[src/rtl/pipeline_hazard_ctrl.sv]
// Hazard/stall sequencer for the 5-stage RV32I pipeline: load-use bubble, branch squash, dmem freeze with watchdog.
// Enables/flushes are combinational (Mealy); a dmem wait freezes the whole pipe until ack, withdrawal or timeout.
module pipeline_hazard_ctrl #(
  parameter int MEM_TIMEOUT = 15,
  parameter int CNT_W       = 16
) (
  input  logic             clk,
  input  logic             rst_n,
  input  logic [6:0]       id_opcode,
  input  logic [4:0]       id_rs1,
  input  logic [4:0]       id_rs2,
  input  logic [4:0]       ex_rd,
  input  logic             ex_memread,
  input  logic             ex_branch_taken,
  input  logic             mem_req_valid,
  input  logic             dmem_ack,
  output logic             pc_en,
  output logic             ifid_en,
  output logic             idex_en,
  output logic             exmem_en,
  output logic             ifid_flush,
  output logic             idex_flush,
  output logic             mem_err,
  output logic [CNT_W-1:0] stall_cnt
);

  localparam int WC_W = $clog2(MEM_TIMEOUT + 1);

  localparam logic [6:0] OP_LUI    = 7'b0110111;
  localparam logic [6:0] OP_AUIPC  = 7'b0010111;
  localparam logic [6:0] OP_JAL    = 7'b1101111;
  localparam logic [6:0] OP_JALR   = 7'b1100111;
  localparam logic [6:0] OP_BRANCH = 7'b1100011;
  localparam logic [6:0] OP_LOAD   = 7'b0000011;
  localparam logic [6:0] OP_STORE  = 7'b0100011;
  localparam logic [6:0] OP_IMM    = 7'b0010011;
  localparam logic [6:0] OP_REG    = 7'b0110011;

  typedef struct packed {
    logic pc_en;
    logic ifid_en;
    logic idex_en;
    logic exmem_en;
    logic ifid_flush;
    logic idex_flush;
  } ctl_t;

  localparam ctl_t CTL_NORMAL = '{pc_en: 1'b1, ifid_en: 1'b1, idex_en: 1'b1, exmem_en: 1'b1,
                                  ifid_flush: 1'b0, idex_flush: 1'b0};
  localparam ctl_t CTL_FREEZE = '{pc_en: 1'b0, ifid_en: 1'b0, idex_en: 1'b0, exmem_en: 1'b0,
                                  ifid_flush: 1'b0, idex_flush: 1'b0};
  localparam ctl_t CTL_RESET  = '{pc_en: 1'b0, ifid_en: 1'b0, idex_en: 1'b0, exmem_en: 1'b0,
                                  ifid_flush: 1'b1, idex_flush: 1'b1};

  typedef enum logic [1:0] {
    RUN      = 2'd0,
    MEM_WAIT = 2'd1,
    ERROR    = 2'd2
  } state_t;

  state_t          state, state_nxt;
  logic [WC_W-1:0] wait_cnt, wait_cnt_nxt;

  logic uses_rs1, uses_rs2, lu, mw;
  ctl_t run_ctl, fsm_ctl, ctl;

  // Opcodes outside the RV32I set below (FENCE, SYSTEM, illegal) read no register.
  always_comb begin
    uses_rs1 = 1'b0;
    uses_rs2 = 1'b0;
    case (id_opcode)
      OP_JALR, OP_LOAD, OP_IMM:       uses_rs1 = 1'b1;
      OP_BRANCH, OP_STORE, OP_REG: begin
        uses_rs1 = 1'b1;
        uses_rs2 = 1'b1;
      end
      OP_LUI, OP_AUIPC, OP_JAL:       uses_rs1 = 1'b0;
      default:                        uses_rs1 = 1'b0;
    endcase
  end

  assign lu = ex_memread && (ex_rd != 5'd0) &&
              (((ex_rd == id_rs1) && uses_rs1) || ((ex_rd == id_rs2) && uses_rs2));
  assign mw = mem_req_valid && !dmem_ack;

  // Unfrozen behaviour: a taken branch squashes ID, so it outranks the load-use bubble.
  always_comb begin
    run_ctl = CTL_NORMAL;
    if (ex_branch_taken) begin
      run_ctl.ifid_flush = 1'b1;
      run_ctl.idex_flush = 1'b1;
    end else if (lu) begin
      run_ctl.pc_en      = 1'b0;
      run_ctl.ifid_en    = 1'b0;
      run_ctl.idex_flush = 1'b1;
    end
  end

  always_ff @(posedge clk or negedge rst_n) begin
    if (!rst_n) begin
      state    <= RUN;
      wait_cnt <= '0;
    end else begin
      state    <= state_nxt;
      wait_cnt <= wait_cnt_nxt;
    end
  end

  // Withdrawing the request in MEM_WAIT releases the pipe exactly like an ack.
  always_comb begin
    state_nxt    = state;
    wait_cnt_nxt = wait_cnt;
    fsm_ctl      = run_ctl;
    case (state)
      RUN: begin
        if (mw) begin
          fsm_ctl      = CTL_FREEZE;
          state_nxt    = MEM_WAIT;
          wait_cnt_nxt = WC_W'(1);
        end
      end
      MEM_WAIT: begin
        if (mw) begin
          fsm_ctl      = CTL_FREEZE;
          wait_cnt_nxt = wait_cnt + WC_W'(1);
          if (wait_cnt == WC_W'(MEM_TIMEOUT - 1)) begin
            state_nxt = ERROR;
          end
        end else begin
          state_nxt    = RUN;
          wait_cnt_nxt = '0;
        end
      end
      ERROR: begin
        fsm_ctl = CTL_FREEZE;
      end
      default: begin
        fsm_ctl   = CTL_FREEZE;
        state_nxt = RUN;
      end
    endcase
  end

  assign ctl = rst_n ? fsm_ctl : CTL_RESET;

  assign pc_en      = ctl.pc_en;
  assign ifid_en    = ctl.ifid_en;
  assign idex_en    = ctl.idex_en;
  assign exmem_en   = ctl.exmem_en;
  assign ifid_flush = ctl.ifid_flush;
  assign idex_flush = ctl.idex_flush;
  assign mem_err    = (state == ERROR);

  always_ff @(posedge clk or negedge rst_n) begin
    if (!rst_n) begin
      stall_cnt <= '0;
    end else if (!pc_en && (stall_cnt != {CNT_W{1'b1}})) begin
      stall_cnt <= stall_cnt + CNT_W'(1);
    end
  end

endmodule

[config.mk]
export PLATFORM = ihp-sg13g2
export DESIGN_NAME = pipeline_hazard_ctrl
export DESIGN_NICKNAME = d
export VERILOG_FILES = /design/src/rtl/pipeline_hazard_ctrl.sv
export SDC_FILE = /design/constraint.sdc
export NUM_CORES = 1
export LEC_CHECK = 0
export ABC_CLOCK_PERIOD_IN_PS = 1260
export BUFFER_PORTS_ARGS = -buffer_cell sg13g2_buf_2
export CORE_ASPECT_RATIO = 0.5
export CORE_MARGIN = 20
export CORE_UTILIZATION = 25
export CTS_BUF_LIST = sg13g2_buf_4 sg13g2_buf_8 sg13g2_buf_16
export DETAILED_ROUTE_END_ITERATION = 16
export HOLD_SLACK_MARGIN = 0.05
export PLACE_DENSITY = 0.51
export SYNTH_ARGS = -nofsm -noshare
export SYNTH_HDL_FRONTEND = slang
export SYNTH_SLANG_ARGS = --single-unit
export TNS_END_PERCENT = 1
[constraint.sdc]
create_clock -name clk -period 1.26 [get_ports clk]
set_clock_uncertainty 0.05 [all_clocks]
set_input_delay 0.189 -clock clk [delete_from_list [all_inputs] [get_ports clk]]
set_output_delay 0.189 -clock clk [all_outputs]
set_load 0.01 [all_outputs]
==> metrics.md, run 1 <==
| Metric | Value |
|---|---|
| Status | complete, but fails checks |
| Failing checks | negative setup slack |
| Clock Pin Slew Worst Setup and Hold Paths | about 0.040 ns |
| Routed wire length | slightly above 5 mm |
| Synth Net Count | about 170 |
| NumNets Final | 251 |
| CTS tree | built |
| Layout cell share with drive strength beyond 1 | 30.9% |
| GRT overflow | 0 |
| Maximum clock insertion buffer count | 2 |
| Ant. Diodes | 0 |
| CP bufs+invs | 1 |
| Setup TNS | -0.0109 ns |
| Max incr delay on CP | about 0.19 ns |
| Maxcap violations | 0 |
| Synthesized flop and latch total | 22 |
| Hold Vio Cnt, Final | 0 |
| Final Cycle Share | 101% |
| NetSw | 368 uW |
| First-pass DRT Iterations | 4 |
| Initial antenna violation count | 0 |
| Routability congestion estimate | 0.568 |
| Layout area overhead | 37.3% |
| Actual slew at the worst max-slew pin | approximately 0.26 ns |
| Req. time, crit path | between 1 and 1.5 ns |
| Ys Warns | 1 |
| Mapped cell area | 0.00231 sq mm |
| Post-synthesis cell count | 138 |
| Total power | 1800 uW |
| Clock network fraction of total power | between 10% and 20% |
| CP Class | register to register |
| Largest delay share family, worst path | simple AND/OR/NAND/NOR gates |
| P_int | about 1400 uW |
| Leakage | 0.363 uW |
| # Taps | 0 |
| 1st-iter DRT viols | 48 |
| Final min period | approximately 1.3 ns |
| Setup ws final | -0.0102 ns |
| Crit-path slowest cell | dfrbpq_1 |
| Setup crit end kind | register |
| Max Slew Vio Count | 0 |
| Hold_ws | about 0.24 ns |
| Die Height | 108 microns |
| Crit-path cells | and4_1 > and3_1 > nand4_1 > or3_1 > buf_4 > a21o_1 > and2_1 |
| Post-synthesis cell type count | 29 |
| Max Fclk | 0.787 GHz |
| Cts bufs inserted | 5 |
| Row Count | 17 |
| RSZ-0062 raised after global routing | true |
| Largest net degree at the start of global routing | 9 |
| DRC | 0 |
| IO Count | 51 |
| Die W | 176 microns |
| HPWL Detailed | between 4 and 5 mm |
| Maximum VDD drop | between 2 and 3 mV |
| Setup crit start kind | register |
| Die Area | between 0.015 and 0.02 sq mm |
| Syn Area/Cell | around 17 sq um |
| Routed Antenna Nets | 0 |
| Port-buffer cells | 50 |
| Worst-skew pair later-pin latency | approximately 0.19 ns |
| Core Area | a little under 0.009 sq mm |
| Setup violations, final | 2 |
| Total Routing Usage GR | between 3 and 4% |
| Hold Path Class | register to register |
| H-tree levels | 2 |
| Sequential share of the synthesized area | between 40 and 50% |
| CTS Hold Bufs | 0 |
| Drt wl/cell | between 20 and 25 microns |
| Max-fanout violation count | 0 |
| Part of the power in registers | between 60 and 70% |
| Vias per inst | ~5.3 |
| First-pass GRT wire length | slightly below 8 mm |
| Largest fanout on the critical path | 8 |
| Initial core utilization | 26.5% |
| Crit path DAT | 1.30 ns |
| Vias | between 1000 and 1500 |
| Number of global-route vias before repair | between 1000 and 1500 |
| Power Density | about 570 mW/mm^2 |
| Max-slew headroom | between 80% and 90% |
| Switch share | between 20% and 30% |
| Clk sinks | 22 |
| Gate power share | between 20% and 30% |
| Clock root cell | buf_4 |
area by class of cell:
type | instances | area, sq um
fill | 562 | 5530
multi-input combinational | 102 | 1140
sequential | 22 | 1080
clock buffer | 5 | 72.6
clock inverter | 2 | 10.9
timing repair buffer | 83 | 811
inverter | 9 | 61.7
placed cells by master, fill, tap and decap left out:
| master | netlist | layout |
|---|---|---|
| a21o_1 | 2 | 2 |
| a21oi_1 | 3 | 3 |
| or3_1 | 2 | 2 |
| xnor2_1 | 12 | 12 |
| buf_4 | 2 | 7 |
| xor2_1 | 9 | 9 |
| buf_8 | 1 | 4 |
| mux2_1 | 2 | 2 |
| dfrbpq_1 | 22 | 22 |
| a22oi_1 | 2 | 2 |
| nor2_1 | 6 | 6 |
| o21ai_1 | 6 | 6 |
| and2_1 | 5 | 5 |
| nand2b_1 | 1 | 1 |
| nor2b_2 | 0 | 1 |
| or2_1 | 2 | 2 |
| nor2b_1 | 3 | 2 |
| buf_16 | 0 | 1 |
| nand2_1 | 12 | 12 |
| and3_1 | 2 | 2 |
| nand3b_1 | 2 | 2 |
| nand4_1 | 6 | 6 |
| nor3_1 | 5 | 4 |
| nand3_1 | 13 | 13 |
| buf_2 | 0 | 50 |
| and4_1 | 2 | 2 |
| inv_8 | 0 | 1 |
| or2_2 | 1 | 1 |
| nor3_2 | 0 | 1 |
| a221oi_1 | 1 | 1 |
| nor4_2 | 2 | 3 |
| inv_1 | 9 | 10 |
| buf_1 | 2 | 26 |
routing by layer:
layer | part of all wire, % | vias up | wire length, microns | global-route usage, %
Metal5 | 0 | - | 0 | 0
Metal1 | - | 659 | - | -
Metal4 | 0.59 | 0 | 30 | 0
Metal3 | 47 | 9 | 2400 | 6.30
Metal2 | 52 | 507 | 2660 | 9.03
cells by family after synthesis:
logic type	after synthesis	synth area share, %
buffers and inverters	14	5.03
and+or+nand+nor	65	27.3
DFF	22	46.7
xor gates and xnor gates	21	13.2
AOI/OAI and AO/OA	14	6.21
muxes	2	1.57
cells in the mapped netlist, drive strengths merged:
master	instances	area share, %
nand3b	2	1.1
nand3	13	5.1
a21o	2	1.1
or2	3	1.3
a21oi	3	1.2
xor2	9	5.7
nand4	6	2.8
or3	2	1.1
nor2	6	1.9
and4	2	1.3
o21ai	6	2.4
nor4	3	2.4
a22oi	2	0.94
nand2	12	3.8
and2	5	2.0
xnor2	12	7.5
a221oi	1	0.63
nor2b	3	1.2
nand2b	1	0.39
mux2	2	1.6
inv	9	2.1
buf	5	2.9
nor3	5	2.0
and3	2	1.1
dfrbpq	22	47
power groups by stage:
| stage | clock network, uW | registers [uW] | logic, uW |
|---|---|---|---|
| floorplan | 0 | 1170 | 129 |
| global placement | 0 | 1140 | 342 |
| detailed placement | 0 | 1140 | 343 |
| CTS | 322 | 1130 | 350 |
| global route | 345 | 1140 | 413 |
| finish | 307 | 1130 | 370 |
worst register-to-register path: stages (launching register included):
cell and delay (ns):
dfrbpq_1 0.19, and4_1 0.18, and3_1 0.14, nand4_1 0.14
or3_1 0.18, buf_4 0.10, a21o_1 0.12, and2_1 0.07
stage by stage:
step,utilization (%),worst slack (ns),instances,instance area [sq um]
finish,36.4,-0.0102,223,3170
global route,36.4,-0.0789,223,3170
CTS,34.9,-0.0158,219,3040
detailed placement,33.4,-0.113,208,2900
global placement,33.4,-0.0917,208,2900
floorplan,-,0.0179,138,2310
sequential cells by signal (all words and copies together), names as in the netlist:
name,flops
state,2
wait_cnt,4
stall_cnt,16
path summary, 6_finish.rpt:
kind / startpoint / slack [ns] / cells past startpoint / to
setup / recovery: stall_cnt[3] / -0.01 / 7 / stall_cnt[0]
hold / removal: stall_cnt[12] / 0.24 / 1 / stall_cnt[12]
setup reg to reg: stall_cnt[3] / -0.01 / 7 / stall_cnt[0]
hold reg to reg: stall_cnt[12] / 0.24 / 1 / stall_cnt[12]
max in group asynchronous: rst_n / 0.38 / 4 / stall_cnt[9]
min in group asynchronous: rst_n / 0.26 / 2 / state[1]
what timing repair did:
action / 4_1_cts / 5_1_grt
pin swaps: 5 / 9
endpoints found under the setup margin: 13 / 19
setup buffers: 4 / 4
resized for setup: 3 / 12
hold endpoints to repair: 0 / 0
(Power assumes the default switching activity.)
==> inputs of run 2 (changes only) <==
- ABC_CLOCK_PERIOD_IN_PS: 1260 -> 1500
- PLACE_DENSITY: 0.51 -> 0.49
- clock period: 1.26 -> 1.5 ns (I/O delays scaled with it)
==> run 2 against run 1 <==
Compared with the run above: the run now ends clean; setup slack improved by 0.13 ns; final cell count fell by 11%; cell area fell by 9.6%; clock power fell by 17%; wire length fell by 5.8%; core utilization fell by 3.5 points; combinational power fell by 35%; sequential cell count did not move; global-route usage fell by 0.085 points; via count fell by 5.4%; critical path depth rose by 2; largest cell class unchanged.
==> metrics.md, run 2 (same netlist as run 1, synthesis figures left out) <==
| Metric | Value |
|---|---|
| Clock Pin Slew Worst Setup and Hold Paths | 0.04 ns (about the same) |
| Maxcap violations | 0 (unchanged) |
| IO Count | 51 (unchanged) |
| Setup violations, final | 0 (was 2) |
| Initial core utilization | 26.5% (unchanged) |
| Vias | 1111 (was 1175) |
| Vias per inst | 5.58 (was 5.27) |
| Die Area | 0.0190 sq mm (unchanged) |
| RSZ-0062 raised after global routing | false (was true) |
| Number of global-route vias before repair | 1234 (was 1279) |
| Most common cell after layout, fill and taps aside | buf_2 (unchanged) |
| Finished Core Util | 33.0% (was 36.4%) |
| CTS Hold Bufs | 0 (unchanged) |
| CP Class | primary input to primary output (was register to register) |
| Commonest non-fill, non-tap cells in the layout | buf_2 (52), dfrbpq_1 (22), nand3_1 (13), nand2_1 (12), xnor2_1 (12) (was buf_2 (50), buf_1 (26), dfrbpq_1 (22), nand3_1 (13)) |
| Finished Cell Area | 0.00287 sq mm (was 0.00317 sq mm) |
| CTS tree | built (unchanged) |
| Hold Vio Cnt, Final | 0 (unchanged) |
| Core Area | 0.00870 sq mm (unchanged) |
| Max FFs per register | 16 (unchanged) |
| Final Cycle Share | between 90 and 100% |
| # Taps | 0 (unchanged) |
| Cts bufs inserted | 5 (unchanged) |
| GRT overflow | 0 (unchanged) |
| Metal2 Wirelength | 2.43 mm (was 2.66 mm) |
| Actual slew at the worst max-slew pin | 0.233 ns (was 0.260 ns) |
| Die W | 176 microns (unchanged) |
| DRC | 0 (unchanged) |
| Largest regs | stall_cnt: 16 flops, wait_cnt: 4 flops, state: 2 flops (unchanged) |
| Maximum clock insertion buffer count | 2 (unchanged) |
| Max-fanout violation count | 0 (unchanged) |
| Setup crit start kind | primary input (was register) |
| Layout area overhead | 24.2% (was 37.3%) |
| Die Height | 108 microns (unchanged) |
| Largest fanout on the critical path | 8 (unchanged) |
| Max Slew Vio Count | 0 (unchanged) |
| Initial antenna violation count | 0 (unchanged) |
| Clk sinks | 22 (unchanged) |
| Max Fclk | a little over 0.7 GHz |
| Port-buffer cells | 50 (unchanged) |
| Hold Path Class | primary input to register (was register to register) |
| Row Count | 17 (unchanged) |
| Routed wire length | 4.80 mm (was 5.09 mm) |
| Status | finished, final reports clean (was complete, but fails checks) |
| Metal4 wire length | 47 microns (was 30 microns) |
| Leakage | 0.375 uW (was 0.363 uW) |
| NumNets Final | 227 (was 251) |
| 1st-iter DRT viols | 43 (was 48) |
| Top reg by flops | stall_cnt (unchanged) |
| Post-DP Area | 0.00277 sq mm (was 0.00290 sq mm) |
| Largest net degree at the start of global routing | 9 (unchanged) |
| HPWL Detailed | 3.99 mm (was 4.12 mm) |
| Max-slew headroom | 90.7% (was 89.6%) |
| First-pass GRT wire length | 7.72 mm (was 7.85 mm) |
| Crit path DAT | 1.11 ns (was 1.30 ns) |
| Ant. Diodes | 0 (unchanged) |
| Setup crit end kind | primary output (was register) |
| Req. time, crit path | 1.22 ns (was 1.29 ns) |
| First-pass DRT Iterations | 4 (unchanged) |
| Drt wl/cell | 24.1 microns (was 22.8 microns) |
| Final min period | 1.38 ns |
| Maximum VDD drop | 4.51 mV (was 2.94 mV) |
| Metal3 wire len | 2.31 mm (was 2.40 mm) |
| Routed Antenna Nets | 0 (unchanged) |
| Power Density | 509 mW/mm^2 (was 569 mW/mm^2) |
| Total Routing Usage GR | 3.65% (was 3.73%) |
| Routability congestion estimate | 0.565 (was 0.568) |
| Worst-skew pair later-pin latency | 0.19 ns (about the same) |
| Clock root cell | buf_4 (unchanged) |
| Layout cell share with drive strength beyond 1 | 31.2% (was 30.9%) |
| H-tree levels | 2 (unchanged) |
-- run 2: cell types whose count changed in the layout (fill, tap and decap cells not counted), sizes merged --
cell	before	now
buf	88	64
-- run 2: path summary, 6_finish.rpt --
check                              from            to  slack (ns)  cells past startpoint
max reg2reg                stall_cnt[1]  stall_cnt[0]        0.15                      7
min in group asynchronous         rst_n   wait_cnt[3]        0.39                      2
min reg2reg                stall_cnt[3]  stall_cnt[3]        0.25                      1
max in group asynchronous         rst_n  stall_cnt[3]        0.71                      3
min                            dmem_ack      state[0]        0.22                      4
max                            ex_rd[1]         pc_en        0.12                      9
-- run 2: cell type report --
type	instances	area, sq um
Fill cell	581	5830
Multi-Input combinational cell	102	1120
Sequential cell	22	1080
Timing Repair Buffer	59	539
Clock buffer	5	72.6
Inverter	9	49.0
Clock inverter	2	10.9
-- run 2: critical path, cell delays in order --
cell	delay, ns
buf_2	0.07
nor4_1	0.18
nor2b_2	0.16
or3_1	0.09
o21ai_1	0.06
buf_2	0.11
buf_8	0.09
inv_1	0.04
buf_2	0.09
-- run 2: metal layers --
layer	part of all wire (%)	global-route usage (%)	up-vias
Metal1	-	-	613
Metal2	51	8.70	485
Metal3	48	6.24	13
Metal4	0.98	0	0
Metal5	0	0	-
-- run 2: power by group --
group,total (uW),internal (uW),switching (uW)
clock,256,127,129
sequential,965,908,57.1
combinational,239,132,107
total,1460,1170,293
-- run 2: repair_timing --
| action | CTS | global route |
|---|---|---|
| gates resized for setup | 0 | 1 |
| setup buffers | 0 | 1 |
| endpoints found under the setup margin | 0 | 4 |
-- run 2: through the flow --
| step | setup TNS, ns | instances | setup WS (ns) | total power [uW] | hold slack (ns) |
|---|---|---|---|---|---|
| 2_1_floorplan | 0 | 138 | 0.225 | 1090 | 0.232 |
| 3_3_place_gp | 0 | 191 | 0.0444 | 1220 | 0.232 |
| 3_5_place_dp | -0.0131 | 191 | -0.00950 | 1220 | 0.237 |
| 4_1_cts | 0 | 198 | 0.0216 | 1480 | 0.222 |
| 5_1_grt | 0 | 199 | 0.00112 | 1530 | 0.243 |
| 6_report | 0 | 199 | 0.119 | 1460 | 0.223 |
==> inputs of run 3 (changes only) <==
- CORE_UTILIZATION: 25 -> 30
- PLACE_DENSITY: 0.49 -> 0.56
==> run 3 against run 2 <==
Compared with the run above: via count decreased by 1.5%; worst hold slack worse by 0.038 ns; fmax decreased by 1.6%; critical endpoint is now stall_cnt[0]; largest power group unchanged; critical path type is now register to register; combinational power grew 2%; sequential share of layout area down 0.21 points; register-to-register slack got worse by 0.05 ns; core utilization up 8.1 points; first-iteration DRC count fell by 21%; clock power increased by 2%.
==> metrics.md, run 3 (same netlist as run 1, synthesis figures left out) <==
| Metric | Value |
|---|---|
| Initial core utilization | 32.9% (was 26.5%) |
| Max Slew Vio Count | 0 (unchanged) |
| HPWL Detailed | 3.91 mm (was 3.99 mm) |
| Routed Antenna Nets | 0 (unchanged) |
| Routability congestion estimate | 0.579 (was 0.565) |
| Dpl ws | 0.0473 ns (was -0.00950 ns) |
| H-tree levels | 2 (unchanged) |
| Max-slew headroom | 90.9% (was 90.7%) |
| Finished Core Util | 41.1% (was 33.0%) |
| Die W | 164 microns (was 176 microns) |
| Clk sinks | 22 (unchanged) |
| R2r setup slk | 0.1 ns (was 0.15 ns) |
| Leakage | 0.270 uW (was 0.375 uW) |
| Initial antenna violation count | 0 (unchanged) |
| Top reg by flops | stall_cnt (unchanged) |
| Largest net degree at the start of global routing | 9 (unchanged) |
| DRC | 0 (unchanged) |
| Non-filler cells, final | 201 (was 199) |
| Maximum clock insertion buffer count | 2 (unchanged) |
| Most common cell after layout, fill and taps aside | buf_2 (unchanged) |
| Setup violations, final | 0 (unchanged) |
| Number of global-route vias before repair | 1194 (was 1234) |
| Hold Vio Cnt, Final | 0 (unchanged) |
| CTS tree | built (unchanged) |
| Drt wl/cell | 23.7 microns (was 24.1 microns) |
| First-pass GRT wire length | 7.43 mm (was 7.72 mm) |
| Clock root cell | buf_4 (unchanged) |
| Layout cell share with drive strength beyond 1 | 30.3% (was 31.2%) |
| Max Fclk | 0.712 GHz (was 0.724 GHz) |
| Ant. Diodes | 0 (unchanged) |
| Status | finished, final reports clean (unchanged) |
| NetSw | 302 uW (was 293 uW) |
| Setup crit end kind | register (was primary output) |
| Setup TNS | 0 ns (unchanged) |
| Metal2 Wirelength | 2.48 mm (was 2.43 mm) |
| Max FFs per register | 16 (unchanged) |
| Req. time, crit path | 1.53 ns (was 1.22 ns) |
| Row Count | 15 (was 17) |
| Cell count after placement | 191 (unchanged) |
| P_int | 1170 uW (about the same) |
| CP Class | register to register (was primary input to primary output) |
| Setup crit start kind | register (was primary input) |
| First-pass DRT Iterations | 4 (unchanged) |
| Port-buffer cells | 50 (unchanged) |
| Die Area | 0.0167 sq mm (was 0.0190 sq mm) |
| Cts bufs inserted | 5 (unchanged) |
| Layout area overhead | 24.9% (was 24.2%) |
| Vias per inst | 5.44 (was 5.58) |
| Maximum VDD drop | 3.85 mV (was 4.51 mV) |
| Final Cycle Share | 93.6% (was 92.1%) |
| Hold Path Class | primary input to asynchronous set/reset pin (was primary input to register) |
| Largest regs | stall_cnt: 16 flops, wait_cnt: 4 flops, state: 2 flops (unchanged) |
| 1st-iter DRT viols | 34 (was 43) |
| Routed wire length | 4.75 mm (was 4.80 mm) |
| CTS Hold Bufs | 0 (unchanged) |
| Final min period | 1.40 ns (was 1.38 ns) |
| IO Count | 51 (unchanged) |
| Hold_ws | 0.185 ns (was 0.223 ns) |
| Worst-skew pair later-pin latency | 0.19 ns (about the same) |
| GRT overflow | 0 (unchanged) |
| Max-fanout violation count | 0 (unchanged) |
| Metal4 wire length | 7 microns (was 47 microns) |
| Core Area | 0.00702 sq mm (was 0.00870 sq mm) |
| Actual slew at the worst max-slew pin | 0.228 ns (was 0.233 ns) |
| Metal3 wire len | 2.27 mm (was 2.31 mm) |
| Gate power share | 16.5% (was 16.4%) |
| Clock Pin Slew Worst Setup and Hold Paths | 0.05 ns (was 0.04 ns) |
| # Taps | 0 (unchanged) |
| Maxcap violations | 0 (unchanged) |
| Commonest non-fill, non-tap cells in the layout | buf_2 (50), dfrbpq_1 (22), nand3_1 (13), nand2_1 (12), xnor2_1 (12) (was buf_2 (52), dfrbpq_1 (22), nand3_1 (13), nand2_1 (12), xnor2_1 (12)) |
| Clock network fraction of total power | 17.8% (was 17.5%) |
| Vias | 1094 (was 1111) |
| Part of the power in registers | 65.7% (was 66.1%) |
| NumNets Final | 229 (was 227) |
| Die Height | 102 microns (was 108 microns) |
| Crit path DAT | 1.44 ns (was 1.11 ns) |
| Setup ws final | 0.0960 ns (was 0.119 ns) |
| Total Routing Usage GR | 3.97% (was 3.65%) |
| Switch share | 20.5% (was 20.1%) |
| Largest fanout on the critical path | 8 (unchanged) |
| Fillcell total | 452 (was 581) |
| Power Density | 510 mW/mm^2 (was 509 mW/mm^2) |
run 3: final timing paths:
path	startpoint	to	depth (start not counted)
worst max-delay path	stall_cnt[2]	stall_cnt[0]	7
worst min-delay path	rst_n	stall_cnt[1]	1
worst max register to register	stall_cnt[2]	stall_cnt[0]	7
worst min register to register	stall_cnt[10]	stall_cnt[10]	1
max in group asynchronous	rst_n	stall_cnt[10]	3
min in group clk	dmem_ack	state[0]	4
run 3: metal layers:
layer   GRT usage, %  vias to the layer above  share of wire [%]
Metal1             -                      616                  -
Metal2          9.27                      474                 52
Metal3          6.84                        4                 48
Metal4             0                        0               0.15
Metal5             0                        -                  0
run 3: final cells by class:
class	instances	area, sq um	area share, %
repair buffers	61	557	19.3
multi-input cells	102	1110	38.6
clock buffers	5	72.6	2.52
flip-flops and latches	22	1080	37.4
clock inverters	2	10.9	0.378
inverters	9	50.8	1.76
run 3: through the flow:
stage / area [sq um] / total power [uW]
3_5_place_dp: 2780 / 1230
4_1_cts: 2860 / 1480
5_1_grt: 2880 / 1540
3_3_place_gp: 2780 / 1220
6_report: 2880 / 1470
2_1_floorplan: 2310 / 1090
run 3: timing repair:
action	4_1_cts	5_1_grt
resized for setup	0	1
hold endpoints to repair	0	0
setup buffers	0	3
endpoints found under the setup margin	0	6
run 3: power groups by stage:
stage	clock network, uW	logic [uW]	registers, uW
floorplan	0	108	980
global placement	0	245	976
detailed placement	0	249	977
CTS	263	249	968
global route	289	271	977
finish	261	243	967
run 3: worst max-delay path, stage by stage, from the launching register on:
cell and delay, ns:
dfrbpq_1 0.23, and4_1 0.20, and3_1 0.15, nand4_1 0.14, or3_1 0.18, buf_1 0.14
a21o_1 0.14, and2_1 0.07
